This run uses the IHP SG13G2 PDK with a modified .lib file. The gates' delay, capacitance and power values were changed, so the results differ from those of the original IHP SG13G2. The other PDK files (.lef, .gds, wire RC) are unchanged.

### src/rtl/shiftreg_receiver.sv
// shiftreg_receiver: serial-to-parallel receiver for the select-framed
// shift-register link. Reassembles a dynamic and a static word (MSB first)
// under the SELDYN/SELSTAT frame selects, strobes a valid pulse per completed
// word and flags aborted or illegal frames on FRAME_ERR.
module shiftreg_receiver #(
  parameter int SIZESRDYN  = 16,
  parameter int SIZESRSTAT = 88,
  parameter int CNTW       = 7,
  parameter int LAG        = 1
) (
  input  logic                  CLK,
  input  logic                  RST_N,
  input  logic                  SELDYN,
  input  logic                  SELSTAT,
  input  logic                  SDATA,
  output logic [SIZESRDYN-1:0]  DYNWORD,
  output logic [SIZESRSTAT-1:0] STATWORD,
  output logic                  DYN_VALID,
  output logic                  STAT_VALID,
  output logic                  FRAME_ERR,
  output logic                  BUSY
);

  localparam logic [1:0] ST_IDLE    = 2'd0;
  localparam logic [1:0] ST_RX_DYN  = 2'd1;
  localparam logic [1:0] ST_RX_STAT = 2'd2;
  localparam logic [1:0] ST_HOLD    = 2'd3;

  // Counter value at which the final bit of each word type arrives
  localparam logic [CNTW-1:0] DYN_LAST  = CNTW'(SIZESRDYN - 1);
  localparam logic [CNTW-1:0] STAT_LAST = CNTW'(SIZESRSTAT - 1);

  // Frame selects as seen by the FSM (optionally delayed to line up with data)
  logic sel_dyn;
  logic sel_stat;

  generate
    if (LAG > 0) begin : g_lag
      logic sel_dyn_reg;
      logic sel_stat_reg;

      // One-flop select delay so the selects align with the sampled data bit
      always_ff @(posedge CLK or negedge RST_N) begin
        if (!RST_N) begin
          sel_dyn_reg  <= 1'b0;
          sel_stat_reg <= 1'b0;
        end else begin
          sel_dyn_reg  <= SELDYN;
          sel_stat_reg <= SELSTAT;
        end
      end

      assign sel_dyn  = sel_dyn_reg;
      assign sel_stat = sel_stat_reg;
    end else begin : g_nolag
      assign sel_dyn  = SELDYN;
      assign sel_stat = SELSTAT;
    end
  endgenerate

  logic is_dyn, is_stat, is_none, is_both;
  assign is_dyn  = sel_dyn & ~sel_stat;
  assign is_stat = sel_stat & ~sel_dyn;
  assign is_none = ~sel_dyn & ~sel_stat;
  assign is_both = sel_dyn & sel_stat;

  logic [1:0]            state_reg, state_next;
  logic [CNTW-1:0]       cnt_reg, cnt_next;
  logic                  type_stat_reg, type_stat_next;
  // Shift registers hold all but the final bit; the final bit is taken from SDATA directly
  logic [SIZESRDYN-2:0]  dyn_sh_reg, dyn_sh_next;
  logic [SIZESRSTAT-2:0] stat_sh_reg, stat_sh_next;
  logic [SIZESRDYN-1:0]  dyn_word_reg, dyn_word_next;
  logic [SIZESRSTAT-1:0] stat_word_reg, stat_word_next;
  logic                  dyn_valid_reg, dyn_valid_next;
  logic                  stat_valid_reg, stat_valid_next;
  logic                  frame_err_reg, frame_err_next;
  logic                  busy_reg, busy_next;

  // Shift register contents with the current serial bit appended at the LSB
  logic [SIZESRDYN-1:0]  dyn_cat;
  logic [SIZESRSTAT-1:0] stat_cat;
  assign dyn_cat  = {dyn_sh_reg, SDATA};
  assign stat_cat = {stat_sh_reg, SDATA};

  logic do_start;

  // Next-state logic: frame tracking, bit assembly, word completion and error detection
  always_comb begin
    state_next      = state_reg;
    cnt_next        = cnt_reg;
    type_stat_next  = type_stat_reg;
    dyn_sh_next     = dyn_sh_reg;
    stat_sh_next    = stat_sh_reg;
    dyn_word_next   = dyn_word_reg;
    stat_word_next  = stat_word_reg;
    dyn_valid_next  = 1'b0;
    stat_valid_next = 1'b0;
    frame_err_next  = 1'b0;
    do_start        = 1'b0;

    case (state_reg)
      ST_IDLE: begin
        do_start = 1'b1;
      end
      ST_RX_DYN: begin
        if (is_dyn) begin
          if (cnt_reg == DYN_LAST) begin
            dyn_word_next  = dyn_cat;
            dyn_valid_next = 1'b1;
            type_stat_next = 1'b0;
            state_next     = ST_HOLD;
          end else begin
            dyn_sh_next = dyn_cat[SIZESRDYN-2:0];
            cnt_next    = cnt_reg + CNTW'(1);
          end
        end else begin
          frame_err_next = 1'b1;
          state_next     = ST_IDLE;
        end
      end
      ST_RX_STAT: begin
        if (is_stat) begin
          if (cnt_reg == STAT_LAST) begin
            stat_word_next  = stat_cat;
            stat_valid_next = 1'b1;
            type_stat_next  = 1'b1;
            state_next      = ST_HOLD;
          end else begin
            stat_sh_next = stat_cat[SIZESRSTAT-2:0];
            cnt_next     = cnt_reg + CNTW'(1);
          end
        end else begin
          frame_err_next = 1'b1;
          state_next     = ST_IDLE;
        end
      end
      default: begin
        // HOLD: ignore overlength bits; a switch to the other select starts a new frame at once
        if (is_both) begin
          frame_err_next = 1'b1;
          state_next     = ST_IDLE;
        end else if (is_none) begin
          state_next = ST_IDLE;
        end else if ((is_dyn && type_stat_reg) || (is_stat && !type_stat_reg)) begin
          do_start = 1'b1;
        end
      end
    endcase

    if (do_start) begin
      if (is_dyn) begin
        dyn_sh_next = dyn_cat[SIZESRDYN-2:0];
        cnt_next    = CNTW'(1);
        state_next  = ST_RX_DYN;
      end else if (is_stat) begin
        stat_sh_next = stat_cat[SIZESRSTAT-2:0];
        cnt_next     = CNTW'(1);
        state_next   = ST_RX_STAT;
      end else if (is_both) begin
        frame_err_next = 1'b1;
        state_next     = ST_IDLE;
      end else begin
        state_next = ST_IDLE;
      end
    end

    busy_next = (state_next == ST_RX_DYN) || (state_next == ST_RX_STAT);
  end

  // State and output registers; reset discards any partial frame silently
  always_ff @(posedge CLK or negedge RST_N) begin
    if (!RST_N) begin
      state_reg      <= ST_IDLE;
      cnt_reg        <= '0;
      type_stat_reg  <= 1'b0;
      dyn_sh_reg     <= '0;
      stat_sh_reg    <= '0;
      dyn_word_reg   <= '0;
      stat_word_reg  <= '0;
      dyn_valid_reg  <= 1'b0;
      stat_valid_reg <= 1'b0;
      frame_err_reg  <= 1'b0;
      busy_reg       <= 1'b0;
    end else begin
      state_reg      <= state_next;
      cnt_reg        <= cnt_next;
      type_stat_reg  <= type_stat_next;
      dyn_sh_reg     <= dyn_sh_next;
      stat_sh_reg    <= stat_sh_next;
      dyn_word_reg   <= dyn_word_next;
      stat_word_reg  <= stat_word_next;
      dyn_valid_reg  <= dyn_valid_next;
      stat_valid_reg <= stat_valid_next;
      frame_err_reg  <= frame_err_next;
      busy_reg       <= busy_next;
    end
  end

  assign DYNWORD    = dyn_word_reg;
  assign STATWORD   = stat_word_reg;
  assign DYN_VALID  = dyn_valid_reg;
  assign STAT_VALID = stat_valid_reg;
  assign FRAME_ERR  = frame_err_reg;
  assign BUSY       = busy_reg;

endmodule
### config.mk
export PLATFORM = ihp-sg13g2
export DESIGN_NAME = shiftreg_receiver
export DESIGN_NICKNAME = d
export VERILOG_FILES = /design/src/rtl/shiftreg_receiver.sv
export SDC_FILE = /design/constraint.sdc
export NUM_CORES = 1
export LEC_CHECK = 0
export BUFFER_PORTS_ARGS = -buffer_cell sg13g2_buf_2
export CAP_MARGIN = 10
export CORE_MARGIN = 25
export CORE_UTILIZATION = 52
export CTS_BUF_LIST = sg13g2_buf_2 sg13g2_buf_4 sg13g2_buf_8
export CTS_CLUSTER_SIZE = 8
export DETAILED_ROUTE_END_ITERATION = 6
export LIB_FILES = /design/modified/sg13g2_stdcell_typ_1p20V_25C.lib
export PLACE_DENSITY = 0.79
export SETUP_SLACK_MARGIN = 0.2
export SLEW_MARGIN = 20
export SYNTH_ARGS = -nofsm -noshare
export SYNTH_HDL_FRONTEND = slang
export SYNTH_SLANG_ARGS = --single-unit
### constraint.sdc
create_clock -name CLK -period 0.9 [get_ports CLK]
set_input_delay 0 -clock CLK [delete_from_list [all_inputs] [get_ports CLK]]
set_output_delay 0 -clock CLK [all_outputs]
set_load 0.01 [all_outputs]
### ihp-sg13g2_excerpts/config.mk
# Excerpt of ihp-sg13g2/config.mk
# The design's config.mk overrides what is set with ?=.
export DONT_USE_CELLS += \
sg13g2_lgcp_1 \
sg13g2_sighold \
sg13g2_slgcp_1 \
sg13g2_dfrbp_2
export CORE_MARGIN ?= 17.5
export PLACE_DENSITY ?= 0.65
export MIN_ROUTING_LAYER    ?= Metal2
export MAX_ROUTING_LAYER    ?= Metal5
### ihp-sg13g2_excerpts/tech.lef
# Excerpt of ihp-sg13g2/lef/sg13g2_tech.lef
LAYER Metal2
  TYPE ROUTING ;
  DIRECTION VERTICAL ;
  PITCH 0.48 ;
  WIDTH 0.20 ;
END Metal2
LAYER Metal3
  TYPE ROUTING ;
  DIRECTION HORIZONTAL ;
  PITCH 0.42 ;
  WIDTH 0.20 ;
END Metal3
LAYER Metal4
  TYPE ROUTING ;
  DIRECTION VERTICAL ;
  PITCH 0.48 ;
  WIDTH 0.20 ;
END Metal4
LAYER Metal5
  TYPE ROUTING ;
  DIRECTION HORIZONTAL ;
  PITCH 0.42 ;
  WIDTH 0.20 ;
END Metal5
# Excerpt of ihp-sg13g2/lef/sg13g2_stdcell.lef
SITE CoreSite
  CLASS CORE ;
  SIZE 0.48 BY 3.78 ;
END CoreSite
### ihp-sg13g2_excerpts/setRC.tcl
# Excerpt of ihp-sg13g2/setRC.tcl
# kohm/um and pF/um, for estimates until the routed wires are extracted.
set_layer_rc -layer Metal2 -resistance 2.53519E-03 -capacitance 1.69121E-04
set_layer_rc -layer Metal3 -resistance 1.54329E-03 -capacitance 1.82832E-04
set_layer_rc -layer Metal4 -resistance 6.31424E-04 -capacitance 1.66454E-04
set_layer_rc -layer Metal5 -resistance 6.84051E-04 -capacitance 8.57431E-05
set_wire_rc -signal -resistance 2.07259E-03 -capacitance 1.73072E-04
set_wire_rc -clock -resistance 2.48603E-03 -capacitance 1.44812E-04
### ihp-sg13g2_excerpts/modified/cells.lib
/* modified .lib (not the original values) */
/* Excerpt of the modified library that the flow read. It holds, for a selection of cell families,
   the type with the most instances after synthesis. It also covers part of the worst setup path
   after synthesis. Some of that path's arcs have their delay table, with only the index points near
   the path's slews and loads. Where several tables fit an arc's edges, the slowest sets its delay;
   tables that set no delay on this path are left out. Further tables are examples, with their first
   few index points only. Other cells, attributes and tables are omitted. */
/* /design/modified/sg13g2_stdcell_typ_1p20V_25C.lib (modified) */
library (sg13g2_stdcell_typ_1p20V_25C) {
  delay_model : table_lookup;
  capacitive_load_unit (1,pf);
  leakage_power_unit : "1pW";
  time_unit : "1ns";
  voltage_unit : "1V";
  nom_voltage : 1.2;
  power_lut_template (POWER_7x7ds1) {
    variable_1 : input_transition_time;
    variable_2 : total_output_net_capacitance;
  }
  lu_table_template (TIMING_DELAY_7x7ds1) {
    variable_1 : input_net_transition;
    variable_2 : total_output_net_capacitance;
  }
  power_lut_template (passive_POWER_7x1ds1) {
    variable_1 : input_transition_time;
  }
  cell (sg13g2_a21oi_1) {
    area : 9.072;
    cell_leakage_power : 170.571;
    pin (Y) {
      direction : "output";
      function : "!((A1*A2)+B1)";
    }
    pin (A1) {
      direction : "input";
      capacitance : 0.0029235;
      rise_capacitance : 0.00289634;
      fall_capacitance : 0.00295066;
    }
    pin (A2) {
      direction : "input";
      capacitance : 0.00295801;
      rise_capacitance : 0.00300295;
      fall_capacitance : 0.00291307;
    }
    pin (B1) {
      direction : "input";
      capacitance : 0.00279194;
      rise_capacitance : 0.00286034;
      fall_capacitance : 0.00272356;
    }
  }
  cell (sg13g2_a22oi_1) {
    area : 10.8486;
    pin (Y) {
      direction : "output";
      function : "!((A1*A2)+(B1*B2))";
      timing () {
        related_pin : "A2";
        timing_sense : negative_unate;
        timing_type : combinational;
        when : "(A1 * B1)";
        cell_fall (TIMING_DELAY_7x7ds1) {
          index_1 ("0.0186, 0.0966");
          index_2 ("0.001, 0.0234");
          values ( \
            "0.0290294, 0.0860112", \
            "0.0471427, 0.10841" \
          );
        }
      }
    }
    pin (A1) {
      direction : "input";
      capacitance : 0.0030105;
      rise_capacitance : 0.00298815;
      fall_capacitance : 0.00303285;
    }
    pin (A2) {
      direction : "input";
      capacitance : 0.00300282;
      rise_capacitance : 0.00305265;
      fall_capacitance : 0.002953;
    }
    pin (B1) {
      direction : "input";
      capacitance : 0.00294673;
      rise_capacitance : 0.0030798;
      fall_capacitance : 0.00281368;
    }
    pin (B2) {
      direction : "input";
      capacitance : 0.00292493;
      rise_capacitance : 0.00298643;
      fall_capacitance : 0.00286344;
    }
  }
  cell (sg13g2_and2_1) {
    area : 9.072;
    cell_leakage_power : 217.424;
    pin (X) {
      direction : "output";
      function : "(A*B)";
      timing () {
        related_pin : "A";
        timing_sense : positive_unate;
        timing_type : combinational;
        cell_rise (TIMING_DELAY_7x7ds1) {
          index_1 ("0.0186, 0.0966");
          index_2 ("0.001, 0.0234, 0.039");
          values ( \
            "0.0404415, 0.0824, 0.109059", \
            "0.0600772, 0.102629, 0.129242" \
          );
        }
      }
    }
    pin (A) {
      direction : "input";
      capacitance : 0.00272054;
      rise_capacitance : 0.00272248;
      fall_capacitance : 0.00271859;
    }
    pin (B) {
      direction : "input";
      capacitance : 0.00271365;
      rise_capacitance : 0.00277077;
      fall_capacitance : 0.00265653;
    }
  }
  cell (sg13g2_buf_1) {
    area : 7.2576;
    cell_leakage_power : 190.848;
    pin (X) {
      direction : "output";
      function : "A";
      internal_power () {
        related_pin : "A";
        rise_power (POWER_7x7ds1) {
          index_1 ("0.0186, 0.0966");
          index_2 ("0.001, 0.0234, 0.039");
          values ( \
            "0.00497155, 0.00532825, 0.00531908", \
            "0.00473545, 0.00502783, 0.00509464" \
          );
        }
      }
    }
    pin (A) {
      direction : "input";
      capacitance : 0.00235393;
      rise_capacitance : 0.00238444;
      fall_capacitance : 0.00232341;
    }
  }
  cell (sg13g2_buf_16) {
    area : 45.36;
    pin (X) {
      direction : "output";
      function : "A";
      timing () {
        related_pin : "A";
        timing_sense : positive_unate;
        timing_type : combinational;
        cell_rise (TIMING_DELAY_7x7ds1) {
          index_1 ("0.0186, 0.0966, 0.174");
          index_2 ("0.001, 0.3744");
          values ( \
            "0.038619, 0.08966", \
            "0.0645909, 0.116455", \
            "0.0814379, 0.134694" \
          );
        }
      }
    }
    pin (A) {
      direction : "input";
      capacitance : 0.0177319;
      rise_capacitance : 0.0180292;
      fall_capacitance : 0.0174346;
    }
  }
  cell (sg13g2_dfrbpq_1) {
    area : 48.9888;
    cell_leakage_power : 806.615;
    pin (Q) {
      direction : "output";
      function : "IQ";
      timing () {
        related_pin : "CLK";
        timing_sense : non_unate;
        timing_type : rising_edge;
        cell_fall (TIMING_DELAY_7x7ds1) {
          index_1 ("0.0186, 0.0966, 0.174");
          index_2 ("0.001, 0.0234, 0.039");
          values ( \
            "0.138857, 0.188206, 0.219358", \
            "0.172705, 0.222168, 0.253443", \
            "0.195459, 0.244896, 0.276137" \
          );
        }
      }
    }
    pin (CLK) {
      direction : "input";
      capacitance : 0.00271429;
      rise_capacitance : 0.00290996;
      fall_capacitance : 0.002486;
      internal_power () {
        rise_power (passive_POWER_7x1ds1) {
          index_1 ("0.0186, 0.0966");
          values ( \
            "0.00961072, 0.00927463" \
          );
        }
      }
    }
    pin (D) {
      direction : "input";
      capacitance : 0.00139123;
      rise_capacitance : 0.00138134;
      fall_capacitance : 0.00140113;
    }
    pin (RESET_B) {
      direction : "input";
      capacitance : 0.00498493;
      rise_capacitance : 0.00499466;
      fall_capacitance : 0.00497681;
    }
    ff (IQ,IQN) {
      clear : "RESET_B'";
      clocked_on : "CLK";
      next_state : "D";
    }
  }
  cell (sg13g2_inv_1) {
    area : 5.4432;
    cell_leakage_power : 84.4243;
    pin (Y) {
      direction : "output";
      function : "!(A)";
      timing () {
        related_pin : "A";
        timing_sense : negative_unate;
        timing_type : combinational;
        cell_rise (TIMING_DELAY_7x7ds1) {
          index_1 ("0.0186, 0.0966, 0.174");
          index_2 ("0.001, 0.0234, 0.039");
          values ( \
            "0.0137783, 0.0568809, 0.0858518", \
            "0.0266884, 0.0853439, 0.115469", \
            "0.0331377, 0.10789, 0.141529" \
          );
        }
      }
    }
    pin (A) {
      direction : "input";
      capacitance : 0.00215059;
      rise_capacitance : 0.0021894;
      fall_capacitance : 0.00211178;
    }
  }
  cell (sg13g2_mux2_1) {
    area : 18.144;
    cell_leakage_power : 472.971;
    pin (X) {
      direction : "output";
      function : "(!S*A0)+(S*A1)";
      timing () {
        related_pin : "S";
        timing_sense : negative_unate;
        timing_type : combinational;
        when : "(A0 * !A1)";
        cell_fall (TIMING_DELAY_7x7ds1) {
          index_1 ("0.0186, 0.0966");
          index_2 ("0.001, 0.0234");
          values ( \
            "0.0970249, 0.143279", \
            "0.120394, 0.166598" \
          );
        }
      }
      internal_power () {
        related_pin : "S";
        rise_power (POWER_7x7ds1) {
          index_1 ("0.0186, 0.0966, 0.174");
          index_2 ("0.001, 0.0234");
          values ( \
            "0.00644451, 0.00671473", \
            "0.00637966, 0.00663618", \
            "0.0063575, 0.00656376" \
          );
        }
      }
    }
    pin (A0) {
      direction : "input";
      capacitance : 0.00261372;
      rise_capacitance : 0.00265363;
      fall_capacitance : 0.0025738;
    }
    pin (A1) {
      direction : "input";
      capacitance : 0.00271153;
      rise_capacitance : 0.00275129;
      fall_capacitance : 0.00267178;
    }
    pin (S) {
      direction : "input";
      capacitance : 0.00474729;
      rise_capacitance : 0.00479079;
      fall_capacitance : 0.00470379;
    }
  }
  cell (sg13g2_nand2_1) {
    area : 7.2576;
    cell_leakage_power : 113.744;
    pin (Y) {
      direction : "output";
      function : "!(A*B)";
    }
    pin (A) {
      direction : "input";
      capacitance : 0.00216445;
      rise_capacitance : 0.00219573;
      fall_capacitance : 0.00213317;
    }
    pin (B) {
      direction : "input";
      capacitance : 0.00223359;
      rise_capacitance : 0.00232202;
      fall_capacitance : 0.00214515;
    }
  }
  cell (sg13g2_nand2b_2) {
    area : 14.5152;
    pin (Y) {
      direction : "output";
      function : "!(!A_N*B)";
      timing () {
        related_pin : "A_N";
        timing_sense : positive_unate;
        timing_type : combinational;
        cell_rise (TIMING_DELAY_7x7ds1) {
          index_1 ("0.0186, 0.0966");
          index_2 ("0.001, 0.0468");
          values ( \
            "0.0346292, 0.0694773", \
            "0.0547301, 0.0898987" \
          );
        }
      }
    }
    pin (A_N) {
      direction : "input";
      capacitance : 0.00164976;
      rise_capacitance : 0.00167407;
      fall_capacitance : 0.00162546;
    }
    pin (B) {
      direction : "input";
      capacitance : 0.00421174;
      rise_capacitance : 0.00428129;
      fall_capacitance : 0.0041422;
    }
  }
  cell (sg13g2_nor2_1) {
    area : 7.2576;
    cell_leakage_power : 123.556;
    pin (Y) {
      direction : "output";
      function : "!(A+B)";
    }
    pin (A) {
      direction : "input";
      capacitance : 0.00258458;
      rise_capacitance : 0.00256035;
      fall_capacitance : 0.0026088;
    }
    pin (B) {
      direction : "input";
      capacitance : 0.0024812;
      rise_capacitance : 0.00254385;
      fall_capacitance : 0.00241854;
    }
  }
  cell (sg13g2_nor4_2) {
    area : 21.7728;
    pin (Y) {
      direction : "output";
      function : "!(A+B+C+D)";
      timing () {
        related_pin : "A";
        timing_sense : negative_unate;
        timing_type : combinational;
        cell_rise (TIMING_DELAY_7x7ds1) {
          index_1 ("0.0186, 0.0966, 0.174");
          index_2 ("0.001, 0.0468");
          values ( \
            "0.0656104, 0.227807", \
            "0.0806294, 0.243151", \
            "0.0904553, 0.254676" \
          );
        }
      }
    }
    pin (A) {
      direction : "input";
      capacitance : 0.00489505;
      rise_capacitance : 0.0048385;
      fall_capacitance : 0.00495159;
    }
    pin (B) {
      direction : "input";
      capacitance : 0.00485959;
      rise_capacitance : 0.00484484;
      fall_capacitance : 0.00487432;
    }
    pin (C) {
      direction : "input";
      capacitance : 0.00482125;
      rise_capacitance : 0.00484513;
      fall_capacitance : 0.00479737;
    }
    pin (D) {
      direction : "input";
      capacitance : 0.00470387;
      rise_capacitance : 0.00486088;
      fall_capacitance : 0.00454687;
    }
  }
  cell (sg13g2_o21ai_1) {
    area : 9.072;
    cell_leakage_power : 192.493;
    pin (Y) {
      direction : "output";
      function : "!((A1+A2)*B1)";
      timing () {
        related_pin : "A2";
        timing_sense : negative_unate;
        timing_type : combinational;
        cell_rise (TIMING_DELAY_7x7ds1) {
          index_1 ("0.0186, 0.0966");
          index_2 ("0.001, 0.0234");
          values ( \
            "0.0374296, 0.138473", \
            "0.0562543, 0.161275" \
          );
        }
      }
    }
    pin (A1) {
      direction : "input";
      capacitance : 0.00296696;
      rise_capacitance : 0.00304848;
      fall_capacitance : 0.00288545;
    }
    pin (A2) {
      direction : "input";
      capacitance : 0.00293973;
      rise_capacitance : 0.00310424;
      fall_capacitance : 0.00277522;
    }
    pin (B1) {
      direction : "input";
      capacitance : 0.00282447;
      rise_capacitance : 0.00290367;
      fall_capacitance : 0.00274528;
    }
  }
  cell (sg13g2_or2_1) {
    area : 9.072;
    cell_leakage_power : 250.471;
    pin (X) {
      direction : "output";
      function : "(A+B)";
      timing () {
        related_pin : "A";
        timing_sense : positive_unate;
        timing_type : combinational;
        cell_rise (TIMING_DELAY_7x7ds1) {
          index_1 ("0.0186, 0.0966, 0.174");
          index_2 ("0.001, 0.0234");
          values ( \
            "0.0281833, 0.0611705", \
            "0.0467652, 0.080014", \
            "0.0587485, 0.092432" \
          );
        }
      }
    }
    pin (A) {
      direction : "input";
      capacitance : 0.00214781;
      rise_capacitance : 0.00213959;
      fall_capacitance : 0.00215603;
    }
    pin (B) {
      direction : "input";
      capacitance : 0.00199849;
      rise_capacitance : 0.0020436;
      fall_capacitance : 0.00195338;
    }
  }
  cell (sg13g2_xor2_1) {
    area : 14.5152;
    cell_leakage_power : 264.288;
    pin (X) {
      direction : "output";
      function : "(A^B)";
      timing () {
        related_pin : "A";
        timing_sense : non_unate;
        timing_type : combinational;
        cell_rise (TIMING_DELAY_7x7ds1) {
          index_1 ("0.0186, 0.0966");
          index_2 ("0.001, 0.0234, 0.039");
          values ( \
            "0.0505045, 0.163974, 0.241688", \
            "0.0751121, 0.19244, 0.270407" \
          );
        }
      }
    }
    pin (A) {
      direction : "input";
      capacitance : 0.00563036;
      rise_capacitance : 0.00569738;
      fall_capacitance : 0.00556334;
    }
    pin (B) {
      direction : "input";
      capacitance : 0.0050329;
      rise_capacitance : 0.00511243;
      fall_capacitance : 0.00495336;
    }
  }
}
# results with the modified .lib
# ---- Use of the excerpt's cells after synthesis
# cell count total_area_um2
set synth_cells_by_type {}
lappend synth_cells_by_type {dfrbpq_1 222 10875.5}
lappend synth_cells_by_type {mux2_1 199 3610.7}
lappend synth_cells_by_type {buf_1 12 87.1}
lappend synth_cells_by_type {nand2_1 9 65.3}
lappend synth_cells_by_type {o21ai_1 7 63.5}
lappend synth_cells_by_type {a21oi_1 6 54.4}
lappend synth_cells_by_type {nor2_1 6 43.5}
lappend synth_cells_by_type {buf_16 5 226.8}
lappend synth_cells_by_type {xor2_1 5 72.6}
lappend synth_cells_by_type {inv_1 5 27.2}
lappend synth_cells_by_type {a22oi_1 3 32.5}
lappend synth_cells_by_type {and2_1 3 27.2}
lappend synth_cells_by_type {nand2b_2 2 29.0}
lappend synth_cells_by_type {or2_1 2 18.1}
lappend synth_cells_by_type {nor4_2 1 21.8}
lappend synth_cells_by_type {{other types (18)} 43 627.8}
lappend synth_cells_by_type {total 530 15883.1}

# ---- Cell delays on the worst setup path before layout
# OpenSTA, ideal clock, no wires.
dict set report synth_launch {
  kind {reg-to-reg}
  launch_clk_at_ns 0.0000
}
# cell arc edges input_transition_ns load_cap_pF cell_delay_ns out_arrival_ns
set synth_path_arcs {}
lappend synth_path_arcs {dfrbpq_1 CLK->Q rise->fall 0.0000 0.0088 0.1479 0.1479}
lappend synth_path_arcs {buf_8 A->X fall->fall 0.0331 0.0219 0.0534 0.2012}
lappend synth_path_arcs {nor4_2 A->Y fall->rise 0.0168 0.0083 0.0910 0.2922}
lappend synth_path_arcs {a22oi_1 A2->Y rise->fall 0.0775 0.0028 0.0475 0.3397}
lappend synth_path_arcs {o21ai_1 A2->Y fall->rise 0.0294 0.0108 0.0844 0.4241}
lappend synth_path_arcs {nand2b_2 A_N->Y rise->rise 0.0909 0.0180 0.0663 0.4905}
lappend synth_path_arcs {buf_16 A->X rise->rise 0.0284 0.0633 0.0504 0.5409}
lappend synth_path_arcs {buf_16 A->X rise->rise 0.0207 0.0876 0.0512 0.5920}
lappend synth_path_arcs {buf_16 A->X rise->rise 0.0246 0.0479 0.0470 0.6391}
lappend synth_path_arcs {mux2_1 S->X rise->fall 0.0180 0.0014 0.0977 0.7367}
dict set report synth_path_end {
  arrival_time_ns 0.7367
  required_ns 0.7935
  path_slack_ns 0.0568
}

# results with the modified .lib
==> reports/qor.yml <==
routing:
  num_vias: 4831
  drtAntennaViolNets: 0
  viasPerCell: 6.16
  wl_per_cell_um: 32.8
  wl_metal3_mm: 11.3
  routed-wl-metal4_um: 333
  firstDrtPassIters: 4
  drt-total-wl_mm: 25.8
  route.detailed.drc: 0
  metal2_length_mm: 14.1
  drt_iter0_markers: 199
cts:
  cts_tree: "built"
  clk_pin_slew_ns: 0.02
  clock_latency_ns: 0.17
  htree_levels: 2
  clock_sinks: 222
  numCtsBuffers: 33
  root_buffer: "buf_8"
  clk_path_buf_depth: 3
setup_path:
  timing.rr.start: "cnt_reg[5]$_DFF_PN0_"
  cpMaxStageDelayCell: "dfrbpq_2"
  crit_fanout: 7
  critPathKind: "flop to flop"
  worstPathRequired_ns: 0.96
  end_kind: "flop"
  reg2reg_slack_ns: 0.02
  cp_num_buf_inv: 5
  crit_path_cell_trace: "nand2b_2 -> nor4_2 -> buf_1 -> buf_2 -> nand2_2 -> buf_8 -> buf_8 -> buf_16 -> mux2_1"
  cp-startpoint: "cnt_reg[5]$_DFF_PN0_"
  r2r_end: "STATWORD[79]$_DFFE_PN0P_"
  cp-start-kind: "flop"
  arrival_ns: 0.94
  critPathMostFrequentCell: "buf_8"
  ff2ff_path_depth: 9
  cpPeakStageDelay_ns: 0.16
  path_delay_family: "buffers and inverters"
synthesis:
  ys_seq_area_share_pct: 68.5
  yosys_warnings: 1
  syn_nets: 535
  synthSimpleGateAreaFrac_pct: 2.64
  synth_ff_type: "dfrbpq_1"
  postSynthCellCount: 530
  synth_mux_area_share_pct: 23.6
  synth_seq_cells: 222
  synth_xor_area_share_pct: 0.548
  synth_area_mm2: 0.0159
  yosysUniqueCellTypes: 33
  synth.largest_area_cell: "dfrbpq_1"
  synth_compound_area_share_pct: 1.20
  yosys.area.top_type_share_pct: 68.5
  synth_comb_area_leader: "multiplexers"
  syn_avg_cell_area_um2: 30.0
  synth_area_leaders: "dfrbpq_1 68%, mux2_1 23%, buf_16 1.4%"
sta:
  fin_skew_ns: 0.00510
  maxSlewViolCount: 0
  slew_headroom_pct: 93.8
  fmax_ghz: 1.14
  tightest_slew_ns: 0.155
  finalHoldViolCount: 0
  fin_hold_ws_ns: 0.154
  rsz0062_at_grt: "true"
  min_period_over_period_pct: 97.4
  drv_fanout: 0
  layout_min_cycle_time_ns: 0.877
  setup_viol: 0
grt:
  grtUsagemetal3_pct: 10.4
  antenna_found_initial: 0
  gr-max-usage-layer: "Metal2"
  grt_pass1_wl_mm: 39.5
  track_usage_pct: 6.56
  grt_overflow: 0
  grt_util_metal4_pct: 0.111
  grt_max_degree: 9
  grt_pass1_vias: 5453
  metal2_usage_pct: 16.3
floorplanning:
  n_tap_cell: 0
  start_util_pct: 53.6
  fp.dieW_um: 225
  die_y_um: 225
  core_area_mm2: 0.0296
  die_area_mm2: 0.0505
  ioPinCount: 113
  fp-row-count: 45
cells_and_area:
  drive_gt1_share_pct: 31.0
  diodes: 0
  mostFrequentLayoutCells: "212 x dfrbpq_1, 199 x mux2_1, 122 x buf_2"
  final_area_mm2: 0.0195
  final_common_cell: "dfrbpq_1"
  utilization_pct: 65.9
  largest_register_ff_count: 88
  finalNetCount: 790
  nFillCells: 1232
  area_delta_synth_final_pct: 23.0
outcome:
  status: "completed"
worst_hold_path:
  min_from: "SELSTAT"
  whs_endpoint: "g_lag.sel_stat_reg$_DFF_PN0_"
  hold_class: "primary input to flop"
  min_path_cells: 2
pwr:
  p_per_area_mw_per_mm2: 1070
  leakage_nw: 1420
  irDropWorstVdd_mv: 10.4
placed_design:
  dp_hpwl_mm: 18.8
  postPlaceCellArea_mm2: 0.0172
  portBuffers: 112
  gp_congestion: 0.551
run:
  drv_cap: 0
-- layout make-up --
class / instances / area, um^2 / share of cell area (%)
Sequential cell: 222 / 10900 / 55.7
Multi-Input combinational cell: 274 / 4500 / 23.0
Clock inverter: 1 / 7.26 / 0.0371
Timing Repair Buffer: 248 / 3320 / 17.0
Clock buffer: 33 / 778 / 3.98
Inverter: 6 / 47.2 / 0.241
-- what timing repair did --
action,in CTS,in global routing
hold buffers,3,0
pin swaps,9,14
endpoints found under the setup margin,214,215
setup buffers,28,17
resized for setup,76,47
hold endpoints to repair,6,0
-- where the power goes --
part | internal (mW) | switching (mW)
logic | 2.03 | 1.25
clock network | 2.36 | 2.23
registers | 12.6 | 0.395
-- layer usage --
| layer | share of wire (%) | up-vias |
|---|---|---|
| Metal4 | 1.3 | 0 |
| Metal1 | - | 2572 |
| Metal5 | 0 | - |
| Metal3 | 44 | 52 |
| Metal2 | 55 | 2207 |
-- worst reg2reg max path, delay by kind of cell (launching register included) --
family                 cells  stage delay, ns
AND/OR/NAND/NOR            3            0.21
multiplexers               1            0.10
buffers and inverters      5            0.29
flip-flops                 1            0.16
-- Yosys cell counts (3+ instances only) --
master and instances:
a21oi_1 6, a22oi_1 3, and2_1 3, buf_1 12, buf_16 5, buf_8 7, dfrbpq_1 222, inv_1 5
mux2_1 199, mux2_2 7, nand2_1 9, nand2b_1 6, nand4_1 3, nor2_1 6, nor2b_1 3, o21ai_1 7
xor2_1 5
-- how the worst max path moves through the flow --
stage	to	slack [ns]	depth (start not counted)
2_1_floorplan	stat_sh_reg[49]$_DFF_PN0_	0.06	9
3_3_place_gp	stat_sh_reg[41]$_DFF_PN0_	0.05	8
3_5_place_dp	stat_sh_reg[40]$_DFF_PN0_	-0.008	9
4_1_cts	stat_sh_reg[33]$_DFF_PN0_	0.04	8
5_1_grt	stat_sh_reg[40]$_DFF_PN0_	-0.01	9
6_report	STATWORD[79]$_DFFE_PN0P_	0.02	9
-- cell families after synthesis --
logic type             count (synthesis)
AO/OA/AOI/OAI                         19
XOR/XNOR                               6
buffers and inverters                 34
flip-flops                           222
multiplexers                         206
AND/OR/NAND/NOR                       43
-- metrics by stage --
step / instances / total power [mW] / setup slack (ns) / TNS (ns)
6_report: 784 / 20.9 / 0.0230 / 0
5_1_grt: 784 / 21.6 / -0.0145 / -0.154
4_1_cts: 767 / 20.7 / 0.0376 / 0
3_5_place_dp: 702 / 15.5 / -0.00770 / -0.0156
3_3_place_gp: 702 / 15.4 / 0.0473 / 0
2_1_floorplan: 530 / 15.1 / 0.0602 / 0
Note: power is estimated with default switching activity, not from simulation.
